[config.mk]
export PLATFORM = asap7
export DESIGN_NAME = serial_alu_seq
export DESIGN_NICKNAME = d
export VERILOG_FILES = /design/src/rtl/serial_alu_pkg.sv /design/src/rtl/serial_alu_slice.sv /design/src/rtl/serial_alu_seq.sv
export SDC_FILE = /design/constraint.sdc
export NUM_CORES = 1
export LEC_CHECK = 0
export ABC_CLOCK_PERIOD_IN_PS = 296
export BUFFER_PORTS_ARGS = -buffer_cell BUFx4_ASAP7_75t_R
export CAP_MARGIN = 0
export CORE_MARGIN = 2
export CORE_UTILIZATION = 40
export CORNER = BC
export CTS_CLUSTER_DIAMETER = 50
export CTS_CLUSTER_SIZE = 8
export DETAILED_ROUTE_END_ITERATION = 10
export PLACE_DENSITY = 0.61
export SLEW_MARGIN = 20
export SYNTH_ARGS = -nofsm -noshare
export SYNTH_HDL_FRONTEND = slang
export SYNTH_SLANG_ARGS = --single-unit
[constraint.sdc]
# times in ps, capacitances in fF
create_clock -name clk -period 296 [get_ports clk]
set_clock_uncertainty 20 [all_clocks]
set_input_delay 59.2 -clock clk [delete_from_list [all_inputs] [get_ports clk]]
set_output_delay 59.2 -clock clk [all_outputs]
set_load 2 [all_outputs]
[src/rtl/serial_alu_pkg.sv]
// Shared definitions for the bit-serial ALU: op codes, sequencer states and
// the carry-seed rule used to start the subtract/compare chain.
package serial_alu_pkg;

    localparam logic [3:0] OP_ADD  = 4'b0000;
    localparam logic [3:0] OP_SUB  = 4'b1000;
    localparam logic [3:0] OP_SLT  = 4'b0010;
    localparam logic [3:0] OP_SLTU = 4'b0011;
    localparam logic [3:0] OP_XOR  = 4'b0100;
    localparam logic [3:0] OP_OR   = 4'b0110;
    localparam logic [3:0] OP_AND  = 4'b0111;

    typedef enum logic {
        ST_IDLE,
        ST_RUN
    } state_e;

    // Subtract and both compares run as a + ~b + 1, so they seed the carry with 1.
    function automatic logic carry_seed(input logic [3:0] op);
        return op[1] | op[3];
    endfunction

endpackage

[src/rtl/serial_alu_slice.sv]
// Combinational SLICE-bit ALU step: adds/logic on one slice and advances the
// registered carry and compare chains owned by the sequencer.
module serial_alu_slice
    import serial_alu_pkg::*;
#(
    parameter int SLICE = 4
) (
    input  logic [3:0]       op,
    input  logic [SLICE-1:0] a_s,
    input  logic [SLICE-1:0] b_s,
    input  logic             cy_in,
    input  logic             cmp_in,
    input  logic             is_last,
    output logic [SLICE-1:0] res,
    output logic             cy_out,
    output logic             cmp_out
);

    logic [SLICE-1:0] b_eff;
    logic [SLICE:0]   sum;
    logic             lt_signed;

    always_comb begin
        b_eff  = carry_seed(op) ? ~b_s : b_s;
        sum    = {1'b0, a_s} + {1'b0, b_eff} + {{SLICE{1'b0}}, cy_in};
        cy_out = sum[SLICE];
        // Only meaningful on the top slice, where a_s/b_s hold the sign bits.
        lt_signed = (a_s[SLICE-1] != b_s[SLICE-1]) ? a_s[SLICE-1] : ~sum[SLICE];

        res     = '0;
        cmp_out = 1'b0;
        case (op)
            OP_ADD, OP_SUB: begin
                res     = sum[SLICE-1:0];
                cmp_out = cmp_in & (sum[SLICE-1:0] == '0);
            end
            OP_SLTU: begin
                cmp_out = is_last ? ~sum[SLICE] : cmp_in;
                res[0]  = cmp_out;
            end
            OP_SLT: begin
                cmp_out = is_last ? lt_signed : cmp_in;
                res[0]  = cmp_out;
            end
            OP_XOR: res = a_s ^ b_s;
            OP_OR:  res = a_s | b_s;
            OP_AND: res = a_s & b_s;
            default: begin
                res     = '0;
                cmp_out = 1'b0;
            end
        endcase
    end

endmodule

[src/rtl/serial_alu_seq.sv]
// Bit-serial ALU sequencer: captures an operation on start, walks the operands
// LSB-first one slice per cycle and reports d/cmp with a busy/done handshake.
module serial_alu_seq
    import serial_alu_pkg::*;
#(
    parameter int WIDTH = 32,
    parameter int SLICE = 4
) (
    input  logic             clk,
    input  logic             rst,
    input  logic             start,
    input  logic [3:0]       op,
    input  logic [WIDTH-1:0] a,
    input  logic [WIDTH-1:0] b,
    output logic             busy,
    output logic             done,
    output logic [WIDTH-1:0] d,
    output logic             cmp
);

    localparam int NSL = WIDTH / SLICE;
    localparam int CW  = (NSL > 1) ? $clog2(NSL) : 1;
    localparam logic [CW-1:0] LAST = CW'(NSL - 1);

    if (SLICE < 1 || (WIDTH % SLICE) != 0 || (SLICE & (SLICE - 1)) != 0) begin : g_bad_param
        $error("serial_alu_seq: SLICE must be a power of two that divides WIDTH");
    end

    state_e           state_q, state_d;
    logic [CW-1:0]    cnt_q;
    logic [3:0]       op_q;
    logic [WIDTH-1:0] a_q, b_q;
    logic             cy_q, chain_q;
    logic [WIDTH-1:0] d_q, d_d;
    logic             cmp_q, done_q;

    logic             accept, is_last, last_step;
    logic [SLICE-1:0] slice_res;
    logic             slice_cy, slice_cmp;

    assign accept    = (state_q == ST_IDLE) && start;
    assign is_last   = (cnt_q == LAST);
    assign last_step = (state_q == ST_RUN) && is_last;

    serial_alu_slice #(.SLICE(SLICE)) u_slice (
        .op      (op_q),
        .a_s     (a_q[SLICE-1:0]),
        .b_s     (b_q[SLICE-1:0]),
        .cy_in   (cy_q),
        .cmp_in  (chain_q),
        .is_last (is_last),
        .res     (slice_res),
        .cy_out  (slice_cy),
        .cmp_out (slice_cmp)
    );

    always_ff @(posedge clk) begin
        if (rst) state_q <= ST_IDLE;
        else     state_q <= state_d;
    end

    always_comb begin
        state_d = state_q;
        case (state_q)
            ST_IDLE: if (start)   state_d = ST_RUN;
            ST_RUN:  if (is_last) state_d = ST_IDLE;
            default:              state_d = ST_IDLE;
        endcase
    end

    always_comb begin
        busy = (state_q == ST_RUN);
        done = done_q;
        d    = d_q;
        cmp  = cmp_q;
    end

    // Compares return a single-bit result, so their last write replaces the whole word.
    always_comb begin
        d_d = d_q;
        d_d[int'(cnt_q) * SLICE +: SLICE] = slice_res;
        if (is_last && op_q[2:1] == 2'b01) begin
            d_d    = '0;
            d_d[0] = slice_cmp;
        end
    end

    always_ff @(posedge clk) begin
        if (rst) begin
            cnt_q   <= '0;
            op_q    <= '0;
            a_q     <= '0;
            b_q     <= '0;
            cy_q    <= 1'b0;
            chain_q <= 1'b0;
            d_q     <= '0;
            cmp_q   <= 1'b0;
            done_q  <= 1'b0;
        end else begin
            done_q <= last_step;
            if (accept) begin
                op_q    <= op;
                a_q     <= a;
                b_q     <= b;
                cnt_q   <= '0;
                cy_q    <= carry_seed(op);
                chain_q <= 1'b1;
            end else if (state_q == ST_RUN) begin
                a_q     <= a_q >> SLICE;
                b_q     <= b_q >> SLICE;
                cnt_q   <= cnt_q + CW'(1);
                cy_q    <= slice_cy;
                chain_q <= slice_cmp;
                d_q     <= d_d;
                if (is_last) cmp_q <= slice_cmp;
            end
        end
    end

endmodule

==> results.md, run 1 <==
- Hold Fails Final Rpt: 0
- Comb pwr share: 0.218
- Die height: around 18 um
- Post-CTS sizing: 0
- R2r setup slk: -2 ps
- Drt drc: 0
- RSZ-0062 raised after global routing: yes
- Worst-path fanout max: 3
- Vias per cell: 7.105
- Worst setup path end: cmp
- Dpl cell area: a little over 90 um^2
- Count of final setup violators: 1
- Leakage: 56.76 nW
- Final Instance Area: approximately 95 um^2
- Post-Route Setup TNS: -1.959 ps
- Remaining global-route overflow: 0
- Power per Cell Area: 13,790 nW/um^2
- IO Port Bufs: ~110
- Relative slew slack: 0.6033
- HPWL after DPL: about 1.3 mm
- Fin crit share: 1.007
- Fillers: between 900 and 1,000
- CP endpoint kind: flip-flop
- Worst hold margin: about 11 ps
- WP data required: about 310 ps
- Ys flop type: DFFHQNx1
- Core area: 194.1 um^2
- WL/cell: around 2.2 um
- Worst reg2reg endpoint: cmp
- Worst Path Class, Setup: reg -> reg
- Seq/Total Area, Yosys: 0.3917
- Gate count of the mapped netlist: a little under 600
- Final Worst Setup Slack: -1.959 ps
- Pint: between 0.9 and 1 mW
- Most frequent cells after synthesis: DFFHQNx1 (108), NAND2x1 (78), OA211x2 (77), INVx1 (66), AOI211x1 (57)
- CTS Hold Bufs: 0
- Net Sw Frac: 0.2740
- Max-cap violations: 0
- Largest net degree at the start of global routing: slightly above 70
- TritonCTS clock tree: done
- Vias in the first global route: between 5,000 and 6,000
- Post-synthesis adder-cell area fraction: 0.007617
- Status: finished, violations left
- Nets: approximately 760
- Area added between synthesis and finish: 18.68%
- Postcts setup bufs: 0
- Clock transition at path regs: roughly 24 ps
- Detailed Routing Iterations Pass 1: 4
- Worst Max-Slew Pin Slew: 126.9 ps
- Slew Viols, Final: 0
- Reg2reg start: op_q[1]
- Post-route ant nets: 0
- Mapped Area: ~80 um^2
- Clock root buffer: BUFx4
- Initial Utilization: 0.4142
- Mean Syn Cell Area: 0.1351 um^2
- H-tree depth: 3
- FP Rows: slightly above 50
- NetSw: 0.3604 mW
- Post-synth ARST share: 0
- Number of synthesized register bits: around 110
- Most instantiated library cell after synthesis: DFFHQNx1
- Die Wd: about 18 um
- Maximum vdd drop: between 4 and 5 mV
- Max frequency: around 3400 MHz
- DP Worst Slack: -3.360 ps
- Clk sink count: between 100 and 150
- Inserted Clock Buffers: 9
- Clock Latency Late Sink: 51 ps
- Minimum clock period: just under 300 ps
- Largest family of logic cells by synthesized area: compound AO/OA/AOI/OAI gates
- CTS max path bufs: 2
- Synth area leaders: DFFHQNx1 (39%), AOI211x1 (12%), OA211x2 (11%)
- Worst Reg-to-Reg Cells: 11
- HP Class: in -> reg
- Antenna Cells: 0
- Worst setup path start: op_q[1]
- Via count: 5,620
- Power share of the sequential group: 0.465
- Hold path depth: 2
- Crit path launch type: flip-flop
- Violated checks: setup timing
- Gp weighted congestion: between 0.5 and 0.6
- DR iter-0 viols: around 180
- Compound-cell area share of the yosys netlist: 0.3063
- I/O pins: approximately 110
- Share of layout cells above drive strength 1: 0.3919
- Biggest area consumer among synthesized cells: DFFHQNx1
- Cell variety after synth: 29
- First-pass GRT wire length: 2.750 mm
- Total die area: 330.4 um^2
- Xor/xnor share of the synthesized area: 0.01215
- Syn Nets: 669
- Clk pwr share: 0.317
- Crit path DAT: between 300 and 400 ps
- GRT Overall Usage: 0.06364
- Simple-Gate Fraction of Synth Area: 0.2046
- Area fraction of the dominant cell type after synthesis: 0.3917
- Final WL: between 1.5 and 2 mm
- Warnings from Yosys: 1
-- power groups by stage --
stage	Sequential, mW	Combinational, mW	Clock (mW)
after floorplan	0.629	0.219	0
after global placement	0.633	0.286	0
after detailed placement	0.633	0.288	0
after CTS	0.612	0.289	0.422
after global routing	0.614	0.301	0.436
final	0.611	0.287	0.417
-- critical path: stages (launching register included) --
cell and delay, ps:
DFFHQNx1 44, AND2x4 17, XNOR2x2 26, FAx1 20, FAx1 19, INVx1 17
FAx1 41, OR5x1 35, NOR2x1 8, OR3x1 14, NOR2x1 11, OAI22x1 13
-- cell families (layout without fill, tap and decap cells) --
kind of cell               after synthesis  count (layout)
AOI/OAI and AO/OA                      183             183
xor gates and xnor gates                 6               6
DFF                                    108             108
adders and majority gates                3               3
and+or+nand+nor                        184             184
buffers and inverters                  111             205
-- per-stage QoR --
| step | instances | power (mW) | util |
|---|---|---|---|
| floorplan | 595 | 0.8483 | - |
| global placement | 775 | 0.9188 | 0.4772 |
| detailed placement | 775 | 0.9212 | 0.4772 |
| CTS | 791 | 1.322 | 0.4916 |
| global route | 791 | 1.351 | 0.4916 |
| finish | 791 | 1.316 | 0.4916 |
-- placed cells by master (no fill, tap or decap), drive strengths merged, types with 6 or more instances in the layout --
master,netlist,layout
AND2,12,12
AND3,17,17
AND4,6,6
AO21,6,6
AOI211,57,57
BUF,45,138
DFFHQN,108,108
INV,66,66
NAND2,78,78
NOR2,23,23
OA21,26,26
OA211,77,77
OAI22,8,8
OR2,7,7
OR3,28,28
OR4,12,12
XNOR2,6,6
-- worst min path at each step --
stage               startpoint      end  slack (ps)
floorplan                d[28]    d[28]          14
global placement         d[29]    d[29]          16
detailed placement       d[31]    d[31]          16
CTS                      a[28]  a_q[28]           9
global route             a[31]  a_q[31]           7
finish                   a[31]  a_q[31]          11
-- final cells by class --
class                      count  area (um^2)  share of cell area
sequential                   108        31.49              0.3301
inverter                      66        2.901             0.03041
clock buffer                  15        2.449             0.02567
tap                          102        2.974             0.03117
clock inverter                 1       0.3499            0.003667
timing repair buffer         123        12.58              0.1319
multi-input combinational    376        42.66              0.4471
-- flip-flops by register name, summed over array words and instances (netlist names) --
name and flops:
d 32, cmp 1, a_q 32, chain_q 1
b_q 32, cy_q 1, busy 1, cnt_q 3
op_q 4, done 1
-- routing by layer --
layer  GRT usage  wire [um]
M2        0.1385        669
M3        0.1196        804
M4       0.03819        190
M5       0.01608         65
M6             0          0
M7             0          0
-- timing repair --
item | 4_1_cts | 5_1_grt
pin swaps | 1 | 6
endpoints found under the setup margin | 2 | 17
endpoints found under the hold margin | 0 | 0
No activity file was read; power rests on OpenSTA's default activity.
==> inputs of run 2 (changes only) <==
BUFFER_PORTS_ARGS = unset   (was -buffer_cell BUFx4_ASAP7_75t_R)
DONT_BUFFER_PORTS = 1   (was unset)
PLACE_DENSITY = 0.56   (was 0.61)
==> run 2 against run 1 <==
  * Fmax is 0.74% lower
  * Combinational power is 10% lower
  * Sequential share of layout area is 2.4 points higher
  * Critical path type unchanged
  * Core utilization is 3.3 points lower
  * Wire length is 2.5% higher
  * Largest cell class unchanged
  * Global-route usage is 0.068 points higher
  * Die area stayed put
  * First-iteration DRC count is 1.7% lower
  * Register-to-register slack worse by 2 ps
  * Final cell count is 4.8% lower
  * Critical path depth stayed put
  * The flow still finishes with violations (setup timing)
==> results.md, run 2 (same netlist as run 1, synthesis figures left out) <==
- M3 WL: 827 um (+2.9%)
- Commonest non-fill, non-tap cell in the layout: DFFHQNx1
- I/O pins: 106 (unchanged)
- Area added between synthesis and finish: 10.61%
- Nets: 720 (-5.0%)
- Initial Utilization: 0.4142 (unchanged)
- Sequential Area: 31.49 um^2 (unchanged)
- Final Worst Setup Slack: -4.176 ps (-2.217 ps)
- Utilization after layout: 0.4582 (-0.03343)
- Worst-path fanout max: 2 (-1)
- Slowest cell on crit path: DFFHQNx1
- Crit path DAT: 318 ps (+2 ps)
- Gp weighted congestion: 0.5313 (-0.99%)
- Max-cap violations: 0 (unchanged)
- Total die area: 330.4 um^2 (unchanged)
- HPWL after DPL: 1.210 mm (-4.6%)
- Violated checks: setup timing
- Final WL: 1.774 mm (+2.5%)
- Count of final setup violators: 4 (+3)
- Worst Max-Slew Pin Slew: 169.5 ps (+42.58 ps)
- FP Rows: 51 (unchanged)
- Worst Path Class, Setup: reg -> reg
- Inserted Clock Buffers: 9 (unchanged)
- Worst hold margin: 1.947 ps (-8.795 ps)
- Cell mode on critical path: FAx1
- Maximum vdd drop: 3.887 mV (-12%)
- TritonCTS clock tree: done
- Reg2reg start: op_q[1]
- Relative slew slack: 0.4703 (-0.1331)
- Core area: 194.1 um^2 (unchanged)
- Status: finished, violations left
- Hold Crit Start: b[2]
- Wire length on M4: 158 um (-17%)
- Post-Route Setup TNS: -8.767 ps (-6.808 ps)
- Die Wd: 18.18 um (unchanged)
- CP endpoint kind: flip-flop
- GRT Overall Usage: 0.06432 (+0.0006837)
- H-tree depth: 3 (unchanged)
- Vias in the first global route: 5,263 (-3.2%)
- DR iter-0 viols: 172 (-1.7%)
- Clock root buffer: BUFx4
- Max frequency: 3331 MHz (-0.74%)
- CP Cell Sequence: AND2x4, XNOR2x2, FAx1, FAx1, INVx1, FAx1, OR5x1, NOR2x1, OR3x1, NOR2x1, OAI22x1
- Fillers: 962 (-3.6%)
- Drt drc: 0 (unchanged)
- Worst setup path start: op_q[1]
- Power per Cell Area: 13,760 nW/um^2 (-0.20%)
- CTS max path bufs: 2 (unchanged)
- Share of layout cells above drive strength 1: 0.3564 (-0.03550)
- WL/cell: 2.356 um (+7.7%)
- Slew Viols, Final: 0 (unchanged)
- Dpl cell area: 81.60 um^2 (-12%)
- Hold Fails Final Rpt: 0 (unchanged)
- Antenna Cells: 0 (unchanged)
- Clk sink count: 108 (unchanged)
- Remaining global-route overflow: 0 (unchanged)
- Pwr Total: 1.224 mW (-7.0%)
- Detailed Routing Iterations Pass 1: 4 (unchanged)
- HP Class: in -> reg
- Die height: 18.18 um (unchanged)
- Clock transition at path regs: 24 ps (about the same)
- IO Port Bufs: 0 (-100%)
- Crit path launch type: flip-flop
- Final Instance Area: 88.92 um^2 (-6.8%)
- Largest net degree at the start of global routing: 117 (+65%)
- Leakage: 50.35 nW (-11%)
- WP data required: 314 ps (about the same)
- Wl on M2: 712 um (+6.4%)
- Fin crit share: 1.014 (+0.007491)
- RSZ-0062 raised after global routing: yes
- Post-route ant nets: 0 (unchanged)
- Minimum clock period: 300.2 ps (+2.217 ps)
- Vias per cell: 7.311 (+2.9%)
- Clock Latency Late Sink: 51 ps (about the same)
- Most frequent cells in the layout: DFFHQNx1 (108), NAND2x1 (78), OA211x2 (77), BUFx2 (67), INVx1 (65)
- Worst stage delay on the critical path: 44 ps (about the same)
- Footprint of the multi-input gates: 42.66 um^2 (unchanged)
- Via count: 5,505 (-2.0%)
- First-pass GRT wire length: 2.749 mm (about the same)
[run 2: changes by cell type in the layout (fill, tap and decap cells not counted), moves of 2 or more]
cell    change
BUFx4     -105
BUFx2      +66
BUFx6f      -2
BUFx3       +4
[run 2: what timing repair did]
item	in CTS	in global routing
pin swaps	1	18
resized for setup	0	0
hold buffers	61	4
endpoints found under the setup margin	8	20
hold endpoints to repair	60	4
setup buffers	1	3
[run 2: path summary, 6_finish.rpt]
check / to / slack, ps / cells after the start
max reg2reg: cmp / -4 / 11
min reg2reg: d[30] / 17 / 1
max: cmp / -4 / 11
min: b_q[2] / 2 / 3
[run 2: critical path: cells and delay by family (launching register included)]
family	cells	cell delay, ps
xor+xnor	1	26
fa+ha+maj	3	79
compound gates	1	13
flops	1	44
simple gates	5	88
buf+inv	1	16
[run 2: through the flow]
stage	setup WS (ps)	std cells
2_1_floorplan	-14.20	595
3_3_place_gp	-1.590	668
3_5_place_dp	-5.834	668
4_1_cts	-3.495	746
5_1_grt	-11.33	753
6_report	-4.176	753
[run 2: area by class of cell]
cell class / count / area share
Clock buffer: 13 / 0.01951
Clock inverter: 3 / 0.005575
Inverter: 66 / 0.03263
Multi-Input combinational cell: 376 / 0.4798
Sequential cell: 108 / 0.3542
Tap cell: 102 / 0.03345
Timing Repair Buffer: 85 / 0.07493
[run 2: power breakdown]
part	total, mW	leakage [nW]	switching [mW]	internal [mW]
logic	0.258	31.2	0.125	0.133
registers	0.612	17.5	0.0251	0.587
clock network	0.354	1.68	0.196	0.158
total	1.22	50.4	0.346	0.878
[run 2: routing by layer]
metal / GRT usage / vias up / part of all wire
M2: 0.1424 / 3016 / 0.40
M5: 0.02136 / 0 / 0.042
M1: - / 2188 / -
M4: 0.02721 / 58 / 0.089
M7: 0 / - / 0
M6: 0 / 0 / 0
M3: 0.1236 / 243 / 0.47
==> inputs of run 3 (changes only) <==
PLACE_DENSITY = unset   (was 0.56)
PLACE_DENSITY_LB_ADDON = 0.08   (was unset)
==> run 3 against run 2 <==
  * The run now ends clean
  * Die area unchanged
  * Clock power down 5.9%
  * Flip-flop and latch count unchanged
  * Final cell count up 1.2%
==> results.md, run 3 (same netlist as run 1, synthesis figures left out) <==
- Status: finished, final reports clean
- H-tree depth: 3 (unchanged)
- CP Cell Sequence: AND2x4, XNOR2x2, FAx1, FAx1, INVx1, BUFx3, AO22x2, OA211x2, OR3x1, OA211x2, OA211x2
- Crit path launch type: flip-flop
- Largest net degree at the start of global routing: 117 (unchanged)
- IO Port Bufs: 0 (unchanged)
- Worst stage delay on the critical path: 43 ps (-2 ps)
- Fin crit share: 0.9974 (-0.01667)
- Pwr Total: 1.208 mW (-1.2%)
- HPWL after DPL: 1.216 mm (+0.50%)
- Commonest non-fill, non-tap cell in the layout: DFFHQNx1
- Max-cap violations: 0 (unchanged)
- FP Rows: 51 (unchanged)
- M3 WL: 850 um (+2.8%)
- Dpl cell area: 81.84 um^2 (+0.29%)
- NetSw: 0.3530 mW (+2.1%)
- First-pass GRT wire length: 2.721 mm (-1.0%)
- Crit path DAT: 326 ps (+8 ps)
- Count of final setup violators: 0 (-4)
- Hold path depth: 3 (unchanged)
- WL/cell: 2.307 um (-2.1%)
- CP endpoint kind: flip-flop
- Area added between synthesis and finish: 11.15%
- Worst Reg-to-Reg Cells: 11 (unchanged)
- Total die area: 330.4 um^2 (unchanged)
- CP top delay family: compound AO/OA/AOI/OAI gates
- Inserted Clock Buffers: 9 (unchanged)
- Post-CTS sizing: 0 (unchanged)
- Comb pwr share: 0.218 (+0.007)
- RSZ-0062 raised after global routing: yes
- Max frequency: 3387 MHz (+1.7%)
- Worst reg2reg endpoint: d[0]
- Final WL: 1.758 mm (-0.90%)
- Reg2reg start: op_q[3]
- Slew Viols, Final: 0 (unchanged)
- WP data required: 327 ps (+13 ps)
- Post-route ant nets: 0 (unchanged)
- Relative slew slack: 0.3439 (-0.1264)
- I/O pins: 106 (unchanged)
- Clock transition at path regs: 23 ps (about the same)
- GRT Overall Usage: 0.06371 (-0.0006054)
- CTS max path bufs: 2 (unchanged)
- Wire length on M4: 130 um (-18%)
- Cell mode on critical path: OA211x2
- DR iter-0 viols: 199 (+16%)
- Nets: 729 (+1.3%)
- Clock root buffer: BUFx4
- Fillers: 950 (-1.2%)
- Hold Fails Final Rpt: 0 (unchanged)
- Number of buffers and inverters on the critical path: 2 (+1)
- Final Worst Setup Slack: 0.7586 ps (+4.935 ps)
- TritonCTS clock tree: done
- R2r setup slk: 0.8 ps (+5 ps)
- Die Wd: 18.18 um (unchanged)
- Drt drc: 0 (unchanged)
- Hold Crit Start: a[12]
- Core area: 194.1 um^2 (unchanged)
- Worst Max-Slew Pin Slew: 210.0 ps (+40.45 ps)
- Detailed Routing Iterations Pass 1: 4 (unchanged)
- Worst-path fanout max: 5 (+3)
- Remaining global-route overflow: 0 (unchanged)
- Pint: 0.8553 mW (-2.6%)
- Antenna Cells: 0 (unchanged)
- Clock Latency Late Sink: 52 ps (about the same)
- Gp weighted congestion: 0.5302 (-0.21%)
- Wl on M2: 698 um (-2.0%)
- Power per Cell Area: 13,520 nW/um^2 (-1.7%)
- Minimum clock period: 295.2 ps (-4.935 ps)
- Hold EP: a_q[12]
- Via count: 5,538 (+0.60%)
- Most frequent cells in the layout: DFFHQNx1 (108), NAND2x1 (78), OA211x2 (77), BUFx2 (71), INVx1 (65)
- Vias per cell: 7.268 (-0.59%)
- Die height: 18.18 um (unchanged)
- Clk pwr share: 0.275 (-0.014)
- Utilization after layout: 0.4604 (+0.002254)
- Slowest cell on crit path: DFFHQNx1
- Vias in the first global route: 5,151 (-2.1%)
- Share of layout cells above drive strength 1: 0.3652 (+0.008777)
- Leakage: 50.48 nW (+0.26%)
- HP Class: in -> reg
- Maximum vdd drop: 4.401 mV (+13%)
- Initial Utilization: 0.4142 (unchanged)
- Worst Path Class, Setup: reg -> reg
- Net Sw Frac: 0.2921 (+0.009524)
- Final Instance Area: 89.36 um^2 (+0.49%)
- DP Worst Slack: -6.939 ps (-1.106 ps)
- Power share of the sequential group: 0.507 (+0.007)
- Clk sink count: 108 (unchanged)
==> run 3: per-stage QoR <==
stage / hold slack, ps / TNS [ps] / cells
2_1_floorplan: 14.39 / -87.70 / 595
3_3_place_gp: 15.55 / 0 / 672
3_5_place_dp: 15.71 / -55.18 / 672
4_1_cts: 0.05736 / -5.517 / 754
5_1_grt: 0.01201 / -147.0 / 762
6_report: 4.303 / 0 / 762
==> run 3: repair_timing <==
action                                 CTS  global route
setup endpoints to repair                9            24
pin swaps                                1            16
endpoints found under the hold margin   81             6
setup buffers                            1             2
hold buffers                            65             6
==> run 3: worst max path at each step <==
stage                  from    to  depth (start not counted)
floorplan           op_q[1]   cmp                         12
global placement    op_q[1]  d[3]                         11
detailed placement  op_q[1]  d[7]                         11
CTS                 op_q[3]  d[0]                         11
global route        op_q[1]   cmp                         11
finish              op_q[3]  d[0]                         11
==> run 3: layout make-up <==
| cell class | count | area (um^2) | share of cell area |
|---|---|---|---|
| clock inverters | 5 | 0.6998 | 0.007832 |
| flip-flops and latches | 108 | 31.49 | 0.3524 |
| clock buffers | 11 | 1.385 | 0.01550 |
| repair buffers | 94 | 7.246 | 0.08109 |
| multi-input cells | 376 | 42.66 | 0.4774 |
| well taps | 102 | 2.974 | 0.03328 |
| inverters | 66 | 2.901 | 0.03247 |
==> run 3: metal layers <==
metal / vias to the layer above / global-route usage / part of all wire
M7: - / 0 / 0
M6: 0 / 0 / 0
M5: 0 / 0.02026 / 0.044
M4: 64 / 0.02459 / 0.074
M3: 239 / 0.1278 / 0.48
M2: 3028 / 0.1378 / 0.40
M1: 2207 / - / -
==> run 3: power groups by stage <==
stage / registers (mW) / clock network [mW] / logic, mW
CTS: 0.612 / 0.341 / 0.256
global placement: 0.634 / 0 / 0.227
finish: 0.612 / 0.333 / 0.264
floorplan: 0.629 / 0 / 0.219
detailed placement: 0.634 / 0 / 0.230
global route: 0.614 / 0.354 / 0.275
==> run 3: worst register-to-register path: stages (launching register included) <==
cell and delay (ps):
DFFHQNx1 43, AND2x4 19, XNOR2x2 21, FAx1 17, FAx1 21, INVx1 15, BUFx3 17, AO22x2 24
OA211x2 28, OR3x1 26, OA211x2 23, OA211x2 22
